$ cat config.mk
export PLATFORM = ihp-sg13g2
export DESIGN_NAME = if_fetch_unit
export DESIGN_NICKNAME = d
export VERILOG_FILES = /design/src/rtl/mips_pkg.sv /design/src/rtl/if_skid_buffer.sv /design/src/rtl/if_fetch_unit.sv
export SDC_FILE = /design/constraint.sdc
export NUM_CORES = 1
export LEC_CHECK = 0
export BUFFER_PORTS_ARGS = -buffer_cell sg13g2_buf_2
export CAP_MARGIN = 20
export CORE_ASPECT_RATIO = 1.4
export CORE_MARGIN = 25
export CORE_UTILIZATION = 30
export CTS_CLUSTER_DIAMETER = 60
export DETAILED_ROUTE_END_ITERATION = 10
export PLACE_DENSITY_LB_ADDON = 0.1
export SLEW_MARGIN = 30
export SYNTH_ARGS = -nofsm -noshare
export SYNTH_HDL_FRONTEND = slang
export SYNTH_SLANG_ARGS = --single-unit
$ cat constraint.sdc
create_clock -name clk -period 1.25 [get_ports clk]
set_input_delay 0.0625 -clock clk [delete_from_list [all_inputs] [get_ports clk]]
set_output_delay 0.0625 -clock clk [all_outputs]
set_load 0.005 [all_outputs]
$ cat src/rtl/mips_pkg.sv
// Shared definitions for the MIPS front end: fetch FSM encoding and PC constants.
package mips_pkg;

  localparam logic [31:0] DEFAULT_RESET_PC = 32'h0000_0000;
  localparam logic [31:0] DEFAULT_PC_INC   = 32'd4;
  localparam logic [31:0] NOP_INSTR        = 32'h0000_0000;

  typedef enum logic [1:0] {
    ST_FETCH = 2'd0,
    ST_WAIT  = 2'd1,
    ST_DROP  = 2'd2
  } fetch_state_e;

  function automatic logic [31:0] word_align(input logic [31:0] addr);
    return {addr[31:2], 2'b00};
  endfunction

endpackage

$ cat src/rtl/if_skid_buffer.sv
// One-entry {pc, instr} holding register that catches a response arriving while IF/ID is stalled.
module if_skid_buffer
  import mips_pkg::*;
(
  input  logic        clk,
  input  logic        rst_n,
  input  logic        load,
  input  logic        unload,
  input  logic        clear,
  input  logic [31:0] pc_in,
  input  logic [31:0] instr_in,
  output logic        valid,
  output logic [31:0] pc,
  output logic [31:0] instr
);

  always_ff @(posedge clk or negedge rst_n) begin
    if (!rst_n) begin
      valid <= 1'b0;
      pc    <= '0;
      instr <= NOP_INSTR;
    end else if (clear) begin
      valid <= 1'b0;
    end else if (load) begin
      valid <= 1'b1;
      pc    <= pc_in;
      instr <= instr_in;
    end else if (unload) begin
      valid <= 1'b0;
    end
  end

endmodule

$ cat src/rtl/if_fetch_unit.sv
// Instruction-fetch stage: owns the PC, issues imem reads and fills the IF/ID slot.
module if_fetch_unit
  import mips_pkg::*;
#(
  parameter logic [31:0] RESET_PC = DEFAULT_RESET_PC,
  parameter logic [31:0] PC_INC   = DEFAULT_PC_INC
) (
  input  logic        clk,
  input  logic        rst_n,
  input  logic        stall_i,
  input  logic        redirect_valid_i,
  input  logic [31:0] redirect_pc_i,
  output logic        imem_req_o,
  output logic [31:0] imem_addr_o,
  input  logic        imem_ready_i,
  input  logic [31:0] imem_rdata_i,
  output logic        if_valid_o,
  output logic [31:0] if_pc_o,
  output logic [31:0] if_instr_o,
  output logic [31:0] if_pc_plus4_o,
  output logic [1:0]  dbg_state_o
);

  fetch_state_e state_q, state_d;
  logic [31:0]  pc_q, addr_q;
  logic         issue, accept, flush, unload;
  logic         slot_load, skid_load;
  logic         skid_valid;
  logic [31:0]  skid_pc, skid_instr;

  // imem handshake: imem_req_o stays high with imem_addr_o stable until the
  // cycle imem_ready_i=1 completes it; a request is never withdrawn.
  assign imem_req_o  = (state_q != ST_FETCH);
  assign imem_addr_o = addr_q;
  assign dbg_state_o = state_q;

  always_ff @(posedge clk or negedge rst_n) begin
    if (!rst_n) state_q <= ST_FETCH;
    else        state_q <= state_d;
  end

  always_comb begin
    state_d = state_q;
    issue   = 1'b0;
    accept  = 1'b0;
    flush   = 1'b0;
    unload  = 1'b0;
    case (state_q)
      ST_FETCH: begin
        if (redirect_valid_i) begin
          flush = 1'b1;
        end else if (skid_valid) begin
          // Draining the skid takes this cycle; fetch resumes on the next one.
          unload = !stall_i;
        end else if (!stall_i || !if_valid_o) begin
          issue   = 1'b1;
          state_d = ST_WAIT;
        end
      end
      ST_WAIT: begin
        if (redirect_valid_i) begin
          flush   = 1'b1;
          state_d = imem_ready_i ? ST_FETCH : ST_DROP;
        end else if (imem_ready_i) begin
          accept = 1'b1;
          issue  = !stall_i;
          state_d = stall_i ? ST_FETCH : ST_WAIT;
        end
      end
      ST_DROP: begin
        flush = redirect_valid_i;
        if (imem_ready_i) state_d = ST_FETCH;
      end
      default: state_d = ST_FETCH;
    endcase
  end

  assign slot_load = accept && (!stall_i || !if_valid_o);
  assign skid_load = accept && stall_i && if_valid_o;

  always_ff @(posedge clk or negedge rst_n) begin
    if (!rst_n) begin
      pc_q   <= RESET_PC;
      addr_q <= RESET_PC;
    end else begin
      if (flush)       pc_q <= word_align(redirect_pc_i);
      else if (accept) pc_q <= addr_q + PC_INC;
      // Back-to-back issue happens before pc_q catches up, so use addr_q directly.
      if (issue) addr_q <= (state_q == ST_WAIT) ? addr_q + PC_INC : pc_q;
    end
  end

  always_ff @(posedge clk or negedge rst_n) begin
    if (!rst_n) begin
      if_valid_o    <= 1'b0;
      if_pc_o       <= '0;
      if_instr_o    <= NOP_INSTR;
      if_pc_plus4_o <= '0;
    end else if (flush) begin
      if_valid_o <= 1'b0;
    end else if (slot_load) begin
      if_valid_o    <= 1'b1;
      if_pc_o       <= addr_q;
      if_instr_o    <= imem_rdata_i;
      if_pc_plus4_o <= addr_q + PC_INC;
    end else if (unload) begin
      if_valid_o    <= 1'b1;
      if_pc_o       <= skid_pc;
      if_instr_o    <= skid_instr;
      if_pc_plus4_o <= skid_pc + PC_INC;
    end
  end

  if_skid_buffer u_skid (
    .clk      (clk),
    .rst_n    (rst_n),
    .load     (skid_load),
    .unload   (unload),
    .clear    (flush),
    .pc_in    (addr_q),
    .instr_in (imem_rdata_i),
    .valid    (skid_valid),
    .pc       (skid_pc),
    .instr    (skid_instr)
  );

endmodule

==> metrics.csv, run 1 <==
metric,value,unit
io_buffer_count,198,
fin_nets,1831,
die_x,274.1,µm
grt.total_usage,7.751,%
violations,negative setup slack,
grt_pass1_vias,11421,
setup_ws,-0.07761,ns
yosys-top-cells-area,"dfrbpq_1 52%, nand2_1 6.7%, mux2_1 6.6%",
syn2layout_area_growth,39.70,%
syn_inst,1199,
place.gp.congestion,0.5043,
drcViolationCount,0,
worstHoldStart,redirect_pc_i[27],
cts_made_buffers,42,
worst_pin_slew,0.2708,ns
die-height,363.8,µm
path_clk_slew,0.03,ns
peakVddDrop,36.33,mV
yosys.area_share.simple,16.93,%
max_freq,753.2,MHz
placementRows,82,
synth_top_area_share,52.49,%
worst_path_max_delay_cell,dfrbpq_1,
cts.sinks,226,
critPathArrivalTime,1.47,ns
yosysTopAreaCell,dfrbpq_1,
startpoint_type,register,
initial_utilization,30.49,%
first_iter_violations,533,
yosysMostFrequentCell,dfrbpq_1,
wl_per_cell,33.74,µm
hp-class,input pin to register,
crit_type,register to register,
drv_fanout,0,
slew_viol_final,0,
place_hpwl,47980,µm
finalSetupTns,-1.545,ns
syn-cell-area,21090,µm²
post-route-min-period,1.328,ns
ant_nets,0,
max_stage_delay,0.20,ns
routed_wl,60070,µm
synth_comb_area_leader,simple AND/OR/NAND/NOR gates,
htreeDepth,3,
startpoint,imem_addr_o[2],
first_pass_iters,5,
path_buf_inv,3,
clk-insertion-delay-late,0.27,ns
vias,10699,
synth_flop_cell,dfrbpq_1,
die_area,99710,µm²
min_period_over_period,106.2,%
required,1.39,ns
vias_per_cell,6.011,
finalHoldViolations,0,
end_kind,register,
cts.path.max_buffers,3,
synthTopCellsByCount,"226 x dfrbpq_1, 194 x nand2_1, 114 x o21ai_1, 92 x a22oi_1, 77 x mux2_1",
power.density,922.8,nW/µm²
ys_ff_latch,226,
synthesis.nets,1268,
diodes,0,
tritoncts,done,
slew-limit-headroom,89.20,%
grt_setup_unrepaired,true,
finClkSkew,0.005222,ns
io_pins,201,
cp_top_family,simple AND/OR/NAND/NOR gates,
synth_xor_area_share,3.166,%
fillerInstances,4242,
clockRootBuffer,buf_16,
yosys_warnings,1,
ys_seq_area_share,52.49,%
outcome,"finished, violations left",
synth_compound_area_share,13.02,%
drive_gt1_share,28.82,%
grt_first_pass_wirelength,87560,µm
cp_cell_sequence,"and4_2, buf_1, buf_8, nand4_1, buf_4, or2_1, a221oi_1, o21ai_1",
grt_max_degree,9,
fin_util,42.59,%
p_leak,2.706,µW
coreArea,69180,µm²
reg2reg_from,imem_addr_o[2],
antenna_found_initial,0,
overflow,0,
avgSynthCellArea,17.59,µm²
synthDistinctLibCells,34,
crit_path_max_fanout,6,
num_tap_cells,0,
synthMuxAreaShare,6.624,%
finalSetupViolCount,50,
cap_violations,0,
-- worst paths after layout --
kind                       cells past startpoint           endpoint  slack, ns
setup / recovery                               8  if_pc_plus4_o[28]      -0.08
hold / removal                                 3           pc_q[27]       0.04
setup reg to reg                               8  if_pc_plus4_o[28]      -0.08
hold reg to reg                                2      if_instr_o[2]       0.28
max in group asynchronous                      3  if_pc_plus4_o[14]       0.65
min in group asynchronous                      1    imem_addr_o[15]       0.08
-- power by group --
group / total, µW / internal [µW] / switching, µW
clock: 8690 / 6030 / 2660
combinational: 5350 / 2620 / 2730
sequential: 13200 / 12300 / 805
total: 27200 / 21000 / 6200
-- metal layers --
metal   wire length (µm)  vias to the layer above  GRT usage, %
Metal1                 -                     5534             -
Metal2             29920                     5001         18.24
Metal3             28700                      164         13.14
Metal4              1442                        0        0.1284
Metal5                 0                        -             0
-- cells by family after synthesis --
kind of cell,count (synthesis)
and+or+nand+nor,405
AOI/OAI and AO/OA,270
DFF,226
buffers and inverters,175
muxes,77
xor gates and xnor gates,46
-- worst min-delay path, stage by stage --
cell and delay [ns]:
buf_2 0.06, a22oi_1 0.08, nand2_1 0.04
-- layout by cell type, fill, tap and decap left out, types with 7 or more instances in the layout --
cell	instances
buf_1	223
nand4_1	25
nand2_1	183
nor2_1	42
nand3_1	35
nand2b_1	11
dlygate4sd3_1	61
xnor2_1	34
xor2_1	12
a21oi_1	28
inv_1	38
buf_8	51
buf_4	50
a221oi_1	13
o21ai_1	114
and2_1	10
nand2_2	12
buf_16	53
nor3_2	7
dfrbpq_2	18
a22oi_1	92
buf_2	272
dfrbpq_1	208
and4_1	12
a21o_1	17
nor3_1	9
nor4_2	19
mux2_1	77
-- stage by stage --
| step | area [µm²] | total power (µW) | hold slack, ns | cells | setup WS, ns |
|---|---|---|---|---|---|
| global placement | 24780 | 18260 | 0.2583 | 1598 | -0.2546 |
| detailed placement | 24780 | 18270 | 0.2633 | 1598 | -0.2142 |
| floorplan | 21100 | 15500 | 0.1184 | 1199 | -0.002654 |
| global route | 29470 | 28400 | 0.01468 | 1780 | -0.1619 |
| CTS | 28580 | 27210 | 0.0002075 | 1738 | -0.06642 |
| finish | 29470 | 27190 | 0.03887 | 1780 | -0.07761 |
-- flip-flops by register name (all words and copies together), names as in the netlist --
register	cells
dbg_state_o	2
if_valid_o	1
u_skid.instr	32
imem_addr_o	32
pc_q	32
u_skid.pc	32
if_pc_plus4_o	30
if_pc_o	32
u_skid.valid	1
if_instr_o	32
-- final cells by class --
class / count / area, µm² / share of cell area (%)
Inverter: 37 / 203.2 / 0.6896
Multi-Input combinational cell: 798 / 8669 / 29.42
Clock inverter: 9 / 76.20 / 0.2586
Clock buffer: 53 / 2339 / 7.937
Sequential cell: 226 / 11100 / 37.68
Timing Repair Buffer: 657 / 7076 / 24.01
-- what timing repair did --
item,4_1_cts,5_1_grt
cloned,0,0
pin swaps,29,59
endpoints found under the setup margin,119,175
hold endpoints to repair,93,0
hold buffers,61,0
resized for setup,50,109
setup buffers,17,49
Note: power is estimated with default switching activity, not from simulation.
==> run 2, diff against run 1 <==
- SETUP_SLACK_MARGIN: not set -> 0.2
==> run 2 against run 1 <==
The run still ends with negative setup slack unresolved. Clock power grew 1%. Design area grew 8.1%. Via count increased by 0.15%. Clock-buffer cell count unchanged. Register-to-register slack is essentially flat. Sequential power about the same. Clock skew is 0.00060 ns lower. Combinational power grew 5.2%. Setup slack gained 0.014 ns. Sequential cell count unchanged. Largest cell class unchanged. Highest routed layer is now Metal5.
==> metrics.csv, run 2 (same netlist as run 1, synthesis figures left out) <==
metric,value,unit,change
power.density,867.1,nW/µm²,-6.0%
fillerInstances,4110,,-3.1%
drcViolationCount,0,,unchanged
clockRootBuffer,buf_16,,
p_leak,2.616,µW,-3.3%
syn2layout_area_growth,51.08,%,
pre_cts_ws,-0.2226,ns,-0.008362 ns
path_buf_inv,4,,+1
max_freq,761.3,MHz,+1.1%
place.gp.congestion,0.5171,,+2.5%
finalSetupTns,-1.372,ns,+0.1736 ns
whs,0.1260,ns,+0.08718 ns
initial_utilization,30.49,%,unchanged
slew_viol_final,0,,unchanged
routed_wl,60440,µm,+0.63%
io_buffer_count,198,,unchanged
postPlaceCellArea,25390,µm²,+2.5%
required,1.38,ns,about the same
finalSetupViolCount,83,,+66%
fin_nets,1883,,+2.8%
wl_per_cell,32.90,µm,-2.5%
ant_nets,0,,unchanged
min_period_over_period,105.1,%,-1.1 points
grt_first_pass_wirelength,88110,µm,+0.62%
finalHoldViolations,0,,unchanged
cp_cell_sequence,"nor4_2, buf_2, and2_2, buf_2, buf_8, buf_8, nand2_2, mux2_1, a221oi_1",,
num_tap_cells,0,,unchanged
tritoncts,done,,
drv_fanout,0,,unchanged
worst_pin_slew,0.2626,ns,-0.008175 ns
drive_gt1_share,36.69,%,+7.9 points
slew-limit-headroom,89.53,%,+0.33 points
dp_cells,1620,,+1.4%
peakVddDrop,21.04,mV,-42%
violations,negative setup slack,,
antenna_found_initial,0,,unchanged
die-height,363.8,µm,unchanged
diodes,0,,unchanged
cap_violations,0,,unchanged
critPathArrivalTime,1.44,ns,-0.03 ns
vias_per_cell,5.833,,-3.0%
max_stage_delay,0.20,ns,about the same
first_iter_violations,476,,-11%
crit_type,register to register,,
hp-class,input pin to register,,
first_pass_iters,5,,unchanged
grt_pass1_vias,11691,,+2.4%
htreeDepth,3,,unchanged
end_kind,register,,
final_cell_mix,"296 x buf_2, 207 x buf_1, 204 x dfrbpq_1, 114 x o21ai_1, 105 x nand2_1",,
cts.sinks,226,,unchanged
crit_path_max_fanout,4,,-2
finalNonFillerCells,1837,,+3.2%
post-route-min-period,1.313,ns,-0.01412 ns
finClkSkew,0.004617,ns,-0.0006049 ns
worst_path_max_delay_cell,dfrbpq_2,,
grt.total_usage,7.779,%,+0.027 points
cp_top_family,buffers and inverters,,
startpoint_type,register,,
die_x,274.1,µm,unchanged
io_pins,201,,unchanged
cts_made_buffers,43,,+2.4%
place_hpwl,47490,µm,-1.0%
cts.path.max_buffers,3,,unchanged
clk-insertion-delay-late,0.27,ns,about the same
overflow,0,,unchanged
grt_setup_unrepaired,true,,
placementRows,82,,unchanged
grt_max_degree,9,,unchanged
vias,10715,,+0.15%
coreArea,69180,µm²,unchanged
path_clk_slew,0.02,ns,about the same
final_area,31870,µm²,+8.1%
die_area,99710,µm²,unchanged
outcome,"finished, violations left",,
final_common_cell,buf_2,,
setup_ws,-0.06350,ns,+0.01412 ns
run 2: changes by cell type in the layout (fill, tap and decap cells not counted), sizes merged:
cell / change
buf: +48
inv: +6
dlygate4sd3: +3
run 2: cell type report:
type | instances | area [µm²] | share of cell area, %
timing repair buffer | 708 | 9079 | 28.49
multi-input combinational | 798 | 9005 | 28.26
sequential | 226 | 11110 | 34.87
clock inverter | 15 | 108.9 | 0.3416
inverter | 37 | 203.2 | 0.6377
clock buffer | 53 | 2361 | 7.407
run 2: stage by stage:
step | total power [µW] | util, %
finish | 27630 | 46.06
detailed placement | 18380 | 36.70
global route | 28920 | 46.06
floorplan | 15740 | -
CTS | 27730 | 44.74
global placement | 18370 | 36.68
run 2: worst paths after layout:
path	from	endpoint	slack (ns)	cells after the start
worst max register to register	dbg_state_o[1]	if_pc_plus4_o[20]	-0.06	9
min in group asynchronous	rst_n	u_skid.pc[4]	0.21	2
worst max-delay path	dbg_state_o[1]	if_pc_plus4_o[20]	-0.06	9
worst min-delay path	redirect_valid_i	dbg_state_o[1]	0.13	4
max in group asynchronous	rst_n	if_pc_o[25]	0.65	3
worst min register to register	if_pc_o[23]	if_pc_o[23]	0.28	2
run 2: where the power goes:
group | switching (µW) | total (µW) | internal [µW]
Clock | 2690 | 8790 | 6100
Combinational | 2830 | 5630 | 2810
Sequential | 847 | 13200 | 12400
run 2: per-layer routing:
layer / wire [µm] / global-route usage [%] / up-vias
Metal1: - / - / 5645
Metal2: 31190 / 18.10 / 4966
Metal3: 28570 / 13.44 / 102
Metal4: 685 / 0 / 2
Metal5: 2 / 0 / -
run 2: worst register-to-register path, stage delays in order (launching register included):
cell,delay [ns]
dfrbpq_2,0.20
nor4_2,0.16
buf_2,0.13
and2_2,0.15
buf_2,0.10
buf_8,0.07
buf_8,0.07
nand2_2,0.06
mux2_1,0.12
a221oi_1,0.12
run 2: what timing repair did:
item | 4_1_cts | 5_1_grt
gates cloned | 0 | 0
endpoints found under the hold margin | 96 | 0
endpoints found under the setup margin | 226 | 225
pin swaps | 86 | 60
hold buffers | 64 | 0
setup buffers | 55 | 30
gates resized for setup | 217 | 87
==> run 3, diff against run 2 <==
- CTS_BUF_LIST: not set -> sg13g2_buf_4 sg13g2_buf_8 sg13g2_buf_16
- RECOVER_POWER: not set -> 50
==> run 3 against run 2 <==
The flow still finishes with violations (negative setup slack). Sequential power about the same. Sequential share of layout area up 0.094 points. Sequential cell count unchanged. Via count down 0.16%. Clock power about the same. Combinational power about the same. Clock skew about the same. Total power about the same. Critical path depth unchanged. Die area unchanged. Setup slack worse by 0.0041 ns. Largest power group unchanged.
==> metrics.csv, run 3 (same netlist as run 1, synthesis figures left out) <==
metric,value,unit,change
p_int,21260,µW,about the same
antenna_found_initial,0,,unchanged
coreArea,69180,µm²,unchanged
metal3_length,28510,µm,-0.22%
pre_cts_ws,-0.2226,ns,unchanged
ant_nets,0,,unchanged
clk-insertion-delay-late,0.27,ns,about the same
startpoint_type,register,,
num_tap_cells,0,,unchanged
syn2layout_area_growth,50.67,%,
cts.path.max_buffers,3,,unchanged
crit_type,register to register,,
setup_ws,-0.06758,ns,-0.004081 ns
grt_setup_unrepaired,true,,
hp-class,input pin to register,,
slew_viol_final,0,,unchanged
vias,10698,,-0.16%
max_freq,759.0,MHz,-0.31%
place.gp.congestion,0.5171,,unchanged
slew-limit-headroom,89.37,%,-0.16 points
worst_path_max_delay_cell,dfrbpq_2,,
clock_power_share,31.8,%,about the same
cap_violations,0,,unchanged
clockRootBuffer,buf_16,,
die_x,274.1,µm,unchanged
power.density,869.3,nW/µm²,+0.24%
drv_fanout,0,,unchanged
fin_nets,1883,,unchanged
required,1.38,ns,about the same
finalSetupViolCount,93,,+12%
first_pass_iters,5,,unchanged
grt_first_pass_wirelength,88110,µm,unchanged
wl_metal4,842,µm,+23%
wl_per_cell,32.86,µm,-0.15%
outcome,"finished, violations left",,
first_iter_violations,521,,+9.5%
fin_util,45.94,%,-0.12 points
peakVddDrop,21.01,mV,-0.13%
placementRows,82,,unchanged
p_sw_share,23.04,%,+0.035 points
diodes,0,,unchanged
power_frac_seq,47.8,%,about the same
max_stage_delay,0.20,ns,about the same
path_clk_slew,0.02,ns,about the same
critPathArrivalTime,1.45,ns,about the same
grt_max_degree,9,,unchanged
final_common_cell,buf_2,,
combPwrFrac,20.4,%,about the same
overflow,0,,unchanged
initial_utilization,30.49,%,unchanged
top_layer_used,Metal5,,
grt.total_usage,7.779,%,unchanged
die_area,99710,µm²,unchanged
htreeDepth,3,,unchanged
die-height,363.8,µm,unchanged
cts_made_buffers,43,,unchanged
tritoncts,done,,
routed_wl,60360,µm,-0.15%
power,27630,µW,about the same
io_pins,201,,unchanged
cts.sinks,226,,unchanged
end_kind,register,,
grt_pass1_vias,11691,,unchanged
finClkSkew,0.004879,ns,+0.0002621 ns
drive_gt1_share,35.49,%,-1.2 points
violations,negative setup slack,,
whs,0.1258,ns,-0.0002530 ns
place_hpwl,47490,µm,unchanged
vias_per_cell,5.824,,-0.16%
worst_pin_slew,0.2665,ns,+0.003958 ns
switchingPower,6367,µW,+0.12%
p_leak,2.617,µW,about the same
final_cell_mix,"279 x buf_2, 229 x buf_1, 204 x dfrbpq_1, 114 x o21ai_1, 105 x nand2_1",,
wl_metal2,31000,µm,-0.58%
min_period_over_period,105.4,%,+0.33 points
crit_path_max_fanout,4,,unchanged
cp_cell_sequence,"nor4_2, buf_2, and2_2, buf_2, buf_8, buf_8, nand2_2, mux2_1, a221oi_1",,
drcViolationCount,0,,unchanged
io_buffer_count,198,,unchanged
finalHoldViolations,0,,unchanged
post-route-min-period,1.318,ns,+0.004081 ns
## run 3: critical path: cells and delay by family, from the launching register on
family | cells | cell delay [ns]
compound gates | 1 | 0.12
simple gates | 3 | 0.37
mux | 1 | 0.12
buf+inv | 4 | 0.37
flops | 1 | 0.20
## run 3: metrics by stage
stage	instance area [µm²]	setup TNS [ns]	std cells
finish	31780	-1.368	1837
global route	31780	-13.75	1837
CTS	30950	-1.420	1807
detailed placement	25390	-9.478	1620
global placement	25370	-4.241	1618
floorplan	22050	0	1199
## run 3: worst paths after layout
check / startpoint / endpoint / slack (ns) / cells after the start
max: dbg_state_o[1] / if_pc_plus4_o[20] / -0.07 / 9
min reg2reg: if_pc_o[23] / if_pc_o[23] / 0.28 / 2
max reg2reg: dbg_state_o[1] / if_pc_plus4_o[20] / -0.07 / 9
min: redirect_valid_i / dbg_state_o[1] / 0.13 / 4
max in group asynchronous: rst_n / if_pc_plus4_o[27] / 0.20 / 4
min in group asynchronous: rst_n / pc_q[13] / 0.38 / 2
## run 3: layout make-up
cell class | instances | area, µm²
clock inverter | 15 | 108.9
multi-input combinational | 798 | 9005
timing repair buffer | 708 | 8994
sequential | 226 | 11110
inverter | 37 | 203.2
clock buffer | 53 | 2361
fill | 4122 | 37400
## run 3: timing repair
| item | in CTS | in global routing |
|---|---|---|
| setup endpoints to repair | 226 | 225 |
| endpoints found under the hold margin | 96 | 0 |
| resized for setup | 217 | 87 |
| gates cloned | 0 | 0 |
| hold buffers | 64 | 0 |
| setup buffers | 55 | 30 |
| pin swaps | 86 | 60 |
## run 3: layer usage
metal	vias up	track usage (%)
Metal5	-	0
Metal3	130	13.44
Metal1	5643	-
Metal4	2	0
Metal2	4923	18.10
## run 3: power groups by stage
stage | Combinational (µW) | Sequential (µW) | Clock [µW]
floorplan | 2720 | 13000 | 0
finish | 5620 | 13200 | 8790
global route | 6310 | 13400 | 9210
detailed placement | 5130 | 13200 | 0
CTS | 5610 | 13200 | 8890
global placement | 5150 | 13200 | 0
